## config.mk

```make
export PLATFORM = asap7
export DESIGN_NAME = vga_sync_gen
export DESIGN_NICKNAME = d
export VERILOG_FILES = /design/src/rtl/vga_timing_pkg.sv /design/src/rtl/vga_axis_counter.sv /design/src/rtl/vga_sync_gen.sv
export SDC_FILE = /design/constraint.sdc
export NUM_CORES = 1
export LEC_CHECK = 0
export BUFFER_PORTS_ARGS = -buffer_cell BUFx4_ASAP7_75t_R
export CAP_MARGIN = 20
export CORE_ASPECT_RATIO = 0.5
export CORE_UTILIZATION = 50
export CORNER = WC
export CTS_CLUSTER_SIZE = 40
export DETAILED_ROUTE_END_ITERATION = 7
export GPL_TIMING_DRIVEN = 0
export PLACE_DENSITY = 0.73
export SLEW_MARGIN = 20
export SYNTH_ARGS = -nofsm -noshare
export SYNTH_HDL_FRONTEND = slang
export SYNTH_SLANG_ARGS = --single-unit
```

## constraint.sdc

```tcl
# times in ps, capacitances in fF
create_clock -name clk -period 740 [get_ports clk]
set_clock_uncertainty 20 [all_clocks]
set_input_delay 74 -clock clk [delete_from_list [all_inputs] [get_ports clk]]
set_output_delay 74 -clock clk [all_outputs]
set_load 2 [all_outputs]
```

## src/rtl/vga_timing_pkg.sv

```systemverilog
// Timing constants for the 1280x1024@60 Hz pixel timing generator.
package vga_timing_pkg;

  localparam int COORD_W = 12;
  localparam int FRAME_W = 16;
  localparam int MAX_TOTAL = 1 << COORD_W;

  localparam int H_ACTIVE_DEF = 1280;
  localparam int H_FP_DEF     = 48;
  localparam int H_SYNC_DEF   = 112;
  localparam int H_BP_DEF     = 248;
  localparam int H_TOTAL_DEF  = H_ACTIVE_DEF + H_FP_DEF + H_SYNC_DEF + H_BP_DEF;

  localparam int V_ACTIVE_DEF = 1024;
  localparam int V_FP_DEF     = 1;
  localparam int V_SYNC_DEF   = 3;
  localparam int V_BP_DEF     = 38;
  localparam int V_TOTAL_DEF  = V_ACTIVE_DEF + V_FP_DEF + V_SYNC_DEF + V_BP_DEF;

  localparam bit H_POL_DEF = 1'b1;
  localparam bit V_POL_DEF = 1'b1;

endpackage

```

## src/rtl/vga_axis_counter.sv

```systemverilog
// Modulo-TOTAL counter for one display axis, with wrap-out flag and a
// registered sync-window decode computed from the next count value.
module vga_axis_counter #(
  parameter int W          = 12,
  parameter int TOTAL      = 1688,
  parameter int ACTIVE     = 1280,
  parameter int SYNC_START = 1328,
  parameter int SYNC_LEN   = 112,
  parameter bit POL        = 1'b1
) (
  input  logic         clk,
  input  logic         reset,
  input  logic         inc,
  output logic [W-1:0] count,
  output logic         wrap,
  output logic         act_next,
  output logic         sync
);

  logic [W-1:0] count_next;
  logic         in_window;

  // Next count, terminal-count wrap and decodes of the next position.
  always_comb begin
    wrap       = inc && (count == W'(TOTAL - 1));
    count_next = count;
    if (inc) begin
      count_next = wrap ? '0 : count + 1'b1;
    end
    act_next  = (count_next < W'(ACTIVE));
    in_window = (count_next >= W'(SYNC_START)) &&
                (count_next <= W'(SYNC_START + SYNC_LEN - 1));
  end

  // Count and sync register; sync tracks the count it is shown with.
  always_ff @(posedge clk) begin
    if (reset) begin
      count <= '0;
      sync  <= ~POL;
    end else begin
      count <= count_next;
      sync  <= in_window ? POL : ~POL;
    end
  end

endmodule

```

## src/rtl/vga_sync_gen.sv

```systemverilog
// Pixel timing generator: column/line counters, hsync/vsync, active flag,
// frame_start pulse and frame counter. Build option VGA_SYNC_DELAY_EN
// adds a SYNC_DELAY-stage pipeline on hsync/vsync only.
module vga_sync_gen
  import vga_timing_pkg::*;
#(
  parameter int H_ACTIVE   = H_ACTIVE_DEF,
  parameter int H_FP       = H_FP_DEF,
  parameter int H_SYNC     = H_SYNC_DEF,
  parameter int H_BP       = H_BP_DEF,
  parameter int V_ACTIVE   = V_ACTIVE_DEF,
  parameter int V_FP       = V_FP_DEF,
  parameter int V_SYNC     = V_SYNC_DEF,
  parameter int V_BP       = V_BP_DEF,
  parameter bit H_POL      = H_POL_DEF,
  parameter bit V_POL      = V_POL_DEF,
  parameter int SYNC_DELAY = 1
) (
  input  logic               clk,
  input  logic               reset,
  input  logic               pix_en,
  output logic [COORD_W-1:0] column,
  output logic [COORD_W-1:0] line,
  output logic               hsync,
  output logic               vsync,
  output logic               active,
  output logic               frame_start,
  output logic [FRAME_W-1:0] frame_count
);

  localparam int H_TOTAL = H_ACTIVE + H_FP + H_SYNC + H_BP;
  localparam int V_TOTAL = V_ACTIVE + V_FP + V_SYNC + V_BP;

  if (H_TOTAL > MAX_TOTAL || V_TOTAL > MAX_TOTAL) begin : g_bad_total
    $error("vga_sync_gen: H_TOTAL/V_TOTAL exceed coordinate range");
  end
  if (SYNC_DELAY < 1) begin : g_bad_delay
    $error("vga_sync_gen: SYNC_DELAY must be at least 1");
  end

  logic h_wrap, v_wrap;
  logic h_act_next, v_act_next;
  logic hsync_raw, vsync_raw;

  vga_axis_counter #(
    .W(COORD_W), .TOTAL(H_TOTAL), .ACTIVE(H_ACTIVE),
    .SYNC_START(H_ACTIVE + H_FP), .SYNC_LEN(H_SYNC), .POL(H_POL)
  ) u_h (
    .clk(clk), .reset(reset), .inc(pix_en),
    .count(column), .wrap(h_wrap), .act_next(h_act_next), .sync(hsync_raw)
  );

  vga_axis_counter #(
    .W(COORD_W), .TOTAL(V_TOTAL), .ACTIVE(V_ACTIVE),
    .SYNC_START(V_ACTIVE + V_FP), .SYNC_LEN(V_SYNC), .POL(V_POL)
  ) u_v (
    .clk(clk), .reset(reset), .inc(h_wrap),
    .count(line), .wrap(v_wrap), .act_next(v_act_next), .sync(vsync_raw)
  );

  // Active flag, frame pulse and frame count; v_wrap already implies pix_en.
  always_ff @(posedge clk) begin
    if (reset) begin
      active      <= 1'b1;
      frame_start <= 1'b0;
      frame_count <= '0;
    end else begin
      active      <= h_act_next & v_act_next;
      frame_start <= v_wrap;
      if (v_wrap) begin
        frame_count <= frame_count + 1'b1;
      end
    end
  end

`ifdef VGA_SYNC_DELAY_EN
  logic [SYNC_DELAY-1:0] hs_pipe, vs_pipe;

  // Sync delay line, advancing with pixels so it stays in pixel units.
  always_ff @(posedge clk) begin
    if (reset) begin
      hs_pipe <= {SYNC_DELAY{~H_POL}};
      vs_pipe <= {SYNC_DELAY{~V_POL}};
    end else if (pix_en) begin
      hs_pipe[0] <= hsync_raw;
      vs_pipe[0] <= vsync_raw;
      for (int i = 1; i < SYNC_DELAY; i++) begin
        hs_pipe[i] <= hs_pipe[i-1];
        vs_pipe[i] <= vs_pipe[i-1];
      end
    end
  end

  assign hsync = hs_pipe[SYNC_DELAY-1];
  assign vsync = vs_pipe[SYNC_DELAY-1];
`else
  assign hsync = hsync_raw;
  assign vsync = vsync_raw;
`endif

endmodule
```

==> results.ini, run 1 <==
[route]
drtPass1Iterations=4
routedWlPerCell_um=1.768
avgViaCountPerCell=6.990
num_vias=2747
drc=0
postRouteAntennaNets=0
drt-total-wl_um=695
drtIter0Drc=99

[global_routing]
grt_use_total_pct=7.794
grt_pass1_vias=2537
gr-total-overflow=0
grt_pass1_wl_mm=1.157
grt_max_degree=15

[sta]
rsz0062_at_grt=false
setup_viol=0
hold_ws_ps=16.38
hold_violations=0
slew_violations=0
worstMarginPinSlew_ps=125.0
slew-limit-headroom_pct=60.93
timing.fmax_mhz=1756
fin_crit_sh_pct=76.98
fin_crit_ps=569.6
tns_ps=0

[critical_path]
rr_worst_depth=8
reg2reg_from=u_h.count[2]
critPathKind=reg -> reg
crit_path_max_fanout=10
required_ps=786
crit_arrival_ps=616
end_kind=flop
start_kind=flop
r2r-end=u_h.sync
r2r_slack_ps=170

[synthesis]
postSynthNetCount=298
ys.flop_type=DFFHQNx1
syn-cell-area_sq_um=36.29
synth_area_per_cell_sq_um=0.1230
synth_commonest_cells=INVx1, DFFHQNx1, OR3x1
synthTopCellsByArea=DFFHQNx1, XNOR2x2, OR3x1
synth_cells=295
synth_cell_types=31
synth_top_cell_by_area=DFFHQNx1
synth.yosys.seq_area_share_pct=35.36
async_flop_share_pct=0
ys_seq_elements=44
synth_top_area_share_pct=35.36
yosysMostFrequentCell=INVx1
yosysWarnings=1

[floorplan]
initial_core_util_pct=50.96
fp.dieH_um=8.024
ios=47
rows=22
coreArea_sq_um=71.21
dieArea_sq_um=112.7
die_w_um=14.05

[clock_network]
root_buffer=BUFx4
cts.sinks=44
htreeDepth=2
cts_made_buffers=5
cts_setup_buffers=0
holdBufCountCts=0
ctsResizeCount=0
clk_latency_ps=84
cts_buffer_depth=2
cts_tree=done
clk_pin_slew_ps=41

[cells_and_area]
multiInputGateArea_sq_um=19.71
area_growth_pct=20.61
drive_gt1_share_pct=37.25
final_nets=351
n_antenna_cell=0
ff_latch_area_sq_um=12.83
fillers=395

[run]
max-cap-violations=0

[power]
p_per_area_mw_per_mm2=2542
leakagePower_nw=710.9
vdd_drop_max_v=0.001354

[hold_path]
min_path_type=in -> reg
min_path_cells=3
holdCritStartpoint=reset
min_to=frame_start

[status]
status=finished, final reports clean

[place]
routabilityCongestion=0.5504
dp_hpwl_um=540.3
io_buffer_count=46

==> metrics by stage <==
stage	util, %	power (mW)	std cells	worst slack (ps)	cell area, sq um
after floorplan	-	0.06093	295	203.3	36.29
final	61.47	0.1113	393	170.4	43.77
after CTS	61.47	0.1120	393	174.7	43.77
after detailed placement	59.36	0.06235	385	177.1	42.27
after global placement	59.36	0.06232	385	180.0	42.27
after global routing	61.47	0.1137	393	150.3	43.77
==> how the worst max path moves through the flow <==
stage	slack, ps	end	start
after global routing	150	u_h.sync	u_h.count[2]
after CTS	175	u_h.sync	u_h.count[2]
after floorplan	203	frame_count[5]	u_h.count[2]
after global placement	180	u_h.sync	u_h.count[2]
after detailed placement	177	frame_count[5]	u_h.count[2]
final	170	u_h.sync	u_h.count[2]
==> where the power goes <==
group | total [mW] | leakage [nW] | internal (mW) | switching, mW
combinational | 0.00398 | 570 | 0.00152 | 0.00189
clock | 0.0513 | 29.9 | 0.0327 | 0.0187
sequential | 0.0559 | 111 | 0.0554 | 0.000469
==> final cells by class <==
cell class	instances	share of cell area, %
well taps	44	2.931
flip-flops and latches	44	29.31
inverters	48	4.863
repair buffers	46	10.73
multi-input cells	186	45.04
plain buffers	17	3.698
clock buffers	8	3.431
==> worst max-delay path: stages (launching register included) <==
cell and delay, ps:
DFFHQNx1 112, OR4x1 72, OR3x1 58, BUFx2 56
NOR2x1 50, OR3x1 61, AND4x1 56, OA211x2 40
BUFx2 25
==> sequential cells by signal (all words and copies together) (netlist names) <==
signal / cells
u_h.sync: 1
u_v.sync: 1
u_h.count: 12
active: 1
u_v.count: 12
frame_start: 1
frame_count: 16
==> metal layers <==
metal / vias up / track usage (%) / routed length (um)
M1: 1103 / - / -
M2: 1426 / 18.47 / 283
M3: 181 / 14.73 / 321
M4: 37 / 2.513 / 67
M5: 0 / 2.341 / 23
M6: 0 / 0 / 0
M7: - / 0 / 0
==> placed cells by master, fill, tap and decap left out <==
master    count
OAI21x1      10
INVx2         2
AOI21x1       1
NAND2x1      15
DFFHQNx1     44
OR3x1        27
OR5x1        12
AO21x1        2
AND2x2       15
OR4x1        17
OR3x2         1
OA211x2       1
AO31x2        1
AND3x1       20
AND5x1        4
OR2x2         8
NOR2x1       13
BUFx6f        4
OR4x2         3
AOI211x1      1
BUFx4        51
OA22x2        1
OA31x2        1
INVx1        46
OA21x2        7
BUFx3         6
NOR3x1        3
OR5x2         1
AND4x1        2
XNOR2x2      18
NAND3x1       2
BUFx2         7
BUFx24        2
BUFx4f        1
==> cell families after synthesis <==
logic type / count (synthesis) / synth area share [%]
buffers and inverters: 65 / 10.33
flip-flops: 44 / 35.36
AND/OR/NAND/NOR: 143 / 37.93
AO/OA/AOI/OAI: 25 / 8.437
XOR/XNOR: 18 / 7.955
No activity file was read; power rests on OpenSTA's default activity.
==> run 2, diff against run 1 <==
==> constraint.sdc (replaced) <==
# times in ps, capacitances in fF
create_clock -name clk -period 560 [get_ports clk]
set_clock_uncertainty 20 [all_clocks]
set_input_delay 56 -clock clk [delete_from_list [all_inputs] [get_ports clk]]
set_output_delay 56 -clock clk [all_outputs]
set_load 2 [all_outputs]
==> run 2 against run 1 <==
  * Final cell count increased by 2.5%
  * Largest power group unchanged
  * Maximum frequency increased by 4.5%
  * Power increased by 32%
  * Hold slack improved by 4.6 ps
==> results.ini, run 2 (same netlist as run 1, synthesis figures left out) <==
[critical_path]
end_kind=flop
crit_path_max_fanout=9
r2r_slack_ps=15
critPathKind=reg -> reg
r2r-end=frame_count[15]
reg2reg_from=u_h.count[6]
rr_worst_depth=8
start_kind=flop
crit_start=u_h.count[6]
required_ps=603
crit_arrival_ps=588

[place]
dp_hpwl_um=540.3
routabilityCongestion=0.5504
dp_cells=385
io_buffer_count=46

[clock_network]
cts.sinks=44
htreeDepth=2
cts_buffer_depth=2
root_buffer=BUFx4
clk_pin_slew_ps=41
cts_made_buffers=5
cts_tree=done
clk_latency_ps=84

[floorplan]
coreArea_sq_um=71.21
rows=22
initial_core_util_pct=50.96
ios=47
fp.dieH_um=8.024
die_w_um=14.05
dieArea_sq_um=112.7

[sta]
hold_violations=0
fin_crit_sh_pct=97.36
setup_viol=0
slew-limit-headroom_pct=60.28
worstMarginPinSlew_ps=127.1
fin_crit_ps=545.2
slew_violations=0
rsz0062_at_grt=false
timing.fmax_mhz=1834

[hold_path]
min_path_type=in -> reg
holdCritStartpoint=reset
min_path_cells=4
min_to=frame_start

[power]
vdd_drop_max_v=0.001794
finalPower_mw=0.1474
leakagePower_nw=726.4
p_per_area_mw_per_mm2=3311

[cells_and_area]
largest_reg_flops=16
drive_gt1_share_pct=39.28
area_growth_pct=22.70
reg.largest.list=frame_count (16), u_h.count (12), u_v.count (12)
final_cell_mix=BUFx4, INVx1, DFFHQNx1, OR3x1, AND3x1
final_nets=361
n_antenna_cell=0
layoutNonFillerInstCount=403
final_common_cell=BUFx4
largest-register=frame_count

[run]
max-cap-violations=0

[route]
drtPass1Iterations=4
num_vias=2810
drt-total-wl_um=717
avgViaCountPerCell=6.973
drtIter0Drc=57
routedWlPerCell_um=1.779
postRouteAntennaNets=0
drc=0

[status]
status=finished, final reports clean

[global_routing]
grt_pass1_wl_mm=1.167
grt_max_degree=15
gr-total-overflow=0
grt_use_total_pct=7.863
grt_pass1_vias=2555

run 2: cell types whose count changed in the layout (fill, tap and decap cells not counted), sizes merged:
cell and change:
BUF +10
run 2: report_power, final:
part	switching, mW	internal (mW)	leakage, nW
Sequential	0.000515	0.0731	111
Clock	0.0249	0.0431	29.9
Combinational	0.00272	0.00229	585
run 2: final cells by class:
cell class                 count  area [sq um]
sequential                    44         12.83
fill                         399         26.68
inverter                      48         2.129
clock buffer                   8         1.502
buffer                        17         1.618
multi-input combinational    186         19.73
timing repair buffer          56         5.438
tap                           44         1.283
run 2: worst max-delay path, cell delays in order, from the launching register on:
cell	delay (ps)
DFFHQNx1	82
BUFx3	44
NAND2x1	29
OR3x2	75
OR4x1	65
BUFx6f	35
OR4x1	74
OR5x1	82
OAI21x1	16
run 2: worst max path at each step:
stage / end / slack (ps) / depth (start not counted)
5_1_grt: frame_count[15] / 4 / 8
4_1_cts: u_h.sync / 0.7 / 8
2_1_floorplan: frame_count[5] / 23 / 7
3_3_place_gp: u_h.sync / -0.01 / 8
6_report: frame_count[15] / 15 / 8
3_5_place_dp: frame_count[5] / -3 / 7
run 2: per-layer routing:
metal / vias to the layer above / GRT usage (%) / part of all wire, % / wire length, um
M5: 0 / 2.415 / 3.3 / 24
M1: 1123 / - / - / -
M3: 188 / 14.84 / 47 / 334
M6: 0 / 0 / 0 / 0
M4: 37 / 2.549 / 10 / 74
M2: 1462 / 18.60 / 40 / 284
M7: - / 0 / 0 / 0
run 2: repair_timing:
action                                 4_1_cts  5_1_grt
setup endpoints to repair                    5        6
gates resized for setup                      0        1
hold buffers                                 1        0
setup buffers                                3        6
pin swaps                                    0        2
endpoints found under the hold margin        1        0
run 2: stage by stage:
| stage | setup WS [ps] | area, sq um | utilization, % | hold WS, ps | TNS, ps |
|---|---|---|---|---|---|
| 2_1_floorplan | 23.29 | 36.29 | - | 51.02 | 0 |
| 3_3_place_gp | -0.009603 | 42.27 | 59.36 | 70.06 | -0.009603 |
| 3_5_place_dp | -2.900 | 42.27 | 59.36 | 72.94 | -5.722 |
| 4_1_cts | 0.6719 | 44.06 | 61.88 | 21.07 | 0 |
| 5_1_grt | 3.522 | 44.53 | 62.53 | 20.33 | 0 |
| 6_report | 14.81 | 44.53 | 62.53 | 20.99 | 0 |
==> run 3, diff against run 2 <==
--- a/config.mk
+++ b/config.mk
@@ -5,6 +5,7 @@
 export SDC_FILE = /design/constraint.sdc
 export NUM_CORES = 1
 export LEC_CHECK = 0
+export ABC_AREA = 1
 export BUFFER_PORTS_ARGS = -buffer_cell BUFx4_ASAP7_75t_R
 export CAP_MARGIN = 20
 export CORE_ASPECT_RATIO = 0.5
==> run 3 against run 2 <==
  * Routed wire length decreased by 3.6%
  * Critical path type unchanged
  * Synthesized cell count grew 10%
  * Largest power group unchanged
  * Power is 19% lower
  * Final area rose by 2.1%
  * Via count down 5.8%
  * Hold slack worse by 4.5 ps
  * Sequential share of layout area decreased by 0.58 points
  * Combinational power down 2%
  * Non-clock buffer count is 20 lower
  * Area after synthesis rose by 6.7%
  * Sequential power about the same
  * Highest routed layer unchanged
  * Worst setup slack better by 28 ps
==> results.ini, run 3 <==
[clock_network]
clk_pin_slew_ps=37
ctsResizeCount=0
cts_made_buffers=5
cts_setup_buffers=0
cts_buffer_depth=2
cts.sinks=44
cts_tree=done
root_buffer=BUFx4
htreeDepth=2
clk_latency_ps=82
holdBufCountCts=1

[critical_path]
r2r_slack_ps=42
r2r-end=active
start_kind=flop
end_kind=flop
critPathKind=reg -> reg
crit_arrival_ps=563
crit_path_max_fanout=10
required_ps=605
rr_worst_depth=14
reg2reg_from=u_h.count[8]

[global_routing]
grt_use_total_pct=7.582
busiest_layer=M2
grt_max_degree=13
grt_pass1_vias=2533
grt_util_m4_pct=3.276
gr-total-overflow=0
m3_usage_pct=14.24
gr-usage-m2_pct=17.73
grt_pass1_wl_mm=1.156

[sta]
worstMarginPinSlew_ps=131.5
fin_crit_sh_pct=92.44
slew-limit-headroom_pct=58.91
setup_viol=0
rsz0062_at_grt=false
fin_crit_ps=517.7
tns_ps=0
timing.fmax_mhz=1932
slew_violations=0
hold_violations=0

[route]
drt-total-wl_um=691
postRouteAntennaNets=0
num_vias=2648
routedWlPerCell_um=1.634
avgViaCountPerCell=6.260
drc=0
drtPass1Iterations=4
drtIter0Drc=41

[floorplan]
die_w_um=14.45
fp.dieH_um=8.223
initial_core_util_pct=52.72
dieArea_sq_um=118.8
ios=47
coreArea_sq_um=73.45
rows=22

[power]
leakagePower_nw=687.7
p_switching_mw=0.02579
clockPowerShare_pct=33.7
swShare_pct=21.63
p_seq_share_pct=61.7
p_per_area_mw_per_mm2=2623
internal-power_mw=0.09274
power_frac_comb_pct=4.6
vdd_drop_max_v=0.001266

[synthesis]
synth_area_per_cell_sq_um=0.1192
synth_cells=325
ys_seq_elements=44
synthTopCellsByArea=DFFHQNx1, NOR2x1, NAND2x1
synth_cell_types=33
ys.flop_type=DFFHQNx1
yosysMostFrequentCell=INVx1
synth_top_cell_by_area=DFFHQNx1
syn-cell-area_sq_um=38.72
async_flop_share_pct=0
yosysWarnings=1
synth_commonest_cells=INVx1, NOR2x1, DFFHQNx1, NAND2x1
synth_top_area_share_pct=33.13
postSynthNetCount=328
synth.yosys.seq_area_share_pct=33.13

[status]
status=finished, final reports clean

[hold_path]
holdCritStartpoint=reset
min_path_cells=3
min_to=frame_count[8]
min_path_type=in -> reg

[place]
routabilityCongestion=0.5738
dpl_cell_area_sq_um=44.60
dp_hpwl_um=565.8
io_buffer_count=45

[cells_and_area]
final_nets=381
largest_reg_flops=16
largest-register=frame_count
final_common_cell=INVx1
post-route-util_pct=61.87
reg.largest.list=frame_count (16), u_h.count (12), u_v.count (12)
final_area_sq_um=45.45
area_growth_pct=17.36
fillers=426
final_cell_mix=INVx1, BUFx4, NOR2x1, NAND2x1, DFFHQNx1
drive_gt1_share_pct=31.13
n_antenna_cell=0
ff_latch_area_sq_um=12.83
multiInputGateArea_sq_um=22.12

[run]
max-cap-violations=0

## run 3: worst max path at each step
stage,start,to,slack [ps],cells after the start
finish,u_h.count[8],active,42,14
global route,u_h.count[8],active,22,14
CTS,u_h.count[8],active,44,14
detailed placement,u_h.count[8],active,44,14
global placement,u_h.count[8],active,47,14
floorplan,u_h.count[8],active,72,14
## run 3: logic make-up after synthesis
kind of cell    count (synthesis)  share of synthesized area [%]
simple gates                  161                          41.68
buf+inv                        70                          9.752
flops                          44                          33.13
compound gates                 43                          12.54
xor+xnor                        7                          2.899
## run 3: routing by layer
layer / share of wire [%] / routed length (um)
M3: 45 / 313
M4: 8.5 / 59
M5: 2.9 / 20
M7: 0 / 0
M6: 0 / 0
M2: 43 / 297
## run 3: worst max-delay path, cell delays in order, from the launching register on
cell,delay (ps)
DFFHQNx1,125
INVx6,34
NOR2x2,20
NAND2x1,26
NOR2x1,25
NAND2x2,29
BUFx12f,35
NOR2x2,23
NAND2x2,31
INVx2,15
NAND2x1,18
AOI21x1,26
NAND2x2,28
NAND2x1,21
OAI21x1,18
## run 3: final cells by class
| cell class | instances | area share [%] |
|---|---|---|
| Multi-Input combinational cell | 211 | 48.67 |
| Sequential cell | 44 | 28.23 |
| Timing Repair Buffer | 46 | 10.27 |
| Inverter | 63 | 6.577 |
| Tap cell | 44 | 2.823 |
| Buffer | 7 | 1.732 |
| Clock buffer | 8 | 1.700 |
## run 3: power by group through the flow
stage | clock network, mW | logic, mW | registers [mW]
detailed placement | 0 | 0.00540 | 0.0766
CTS | 0.0409 | 0.00551 | 0.0735
global route | 0.0433 | 0.00577 | 0.0734
finish | 0.0402 | 0.00547 | 0.0735
global placement | 0 | 0.00538 | 0.0766
floorplan | 0 | 0.00384 | 0.0766
## run 3: stage by stage
step / power, mW / std cells / hold WS (ps) / setup WS (ps)
3_5_place_dp: 0.08198 / 414 / 65.88 / 44.24
5_1_grt: 0.1225 / 423 / 14.82 / 21.51
3_3_place_gp: 0.08196 / 414 / 64.20 / 47.17
6_report: 0.1192 / 423 / 16.51 / 42.34
2_1_floorplan: 0.08040 / 325 / 62.24 / 72.48
4_1_cts: 0.1199 / 423 / 15.14 / 44.10
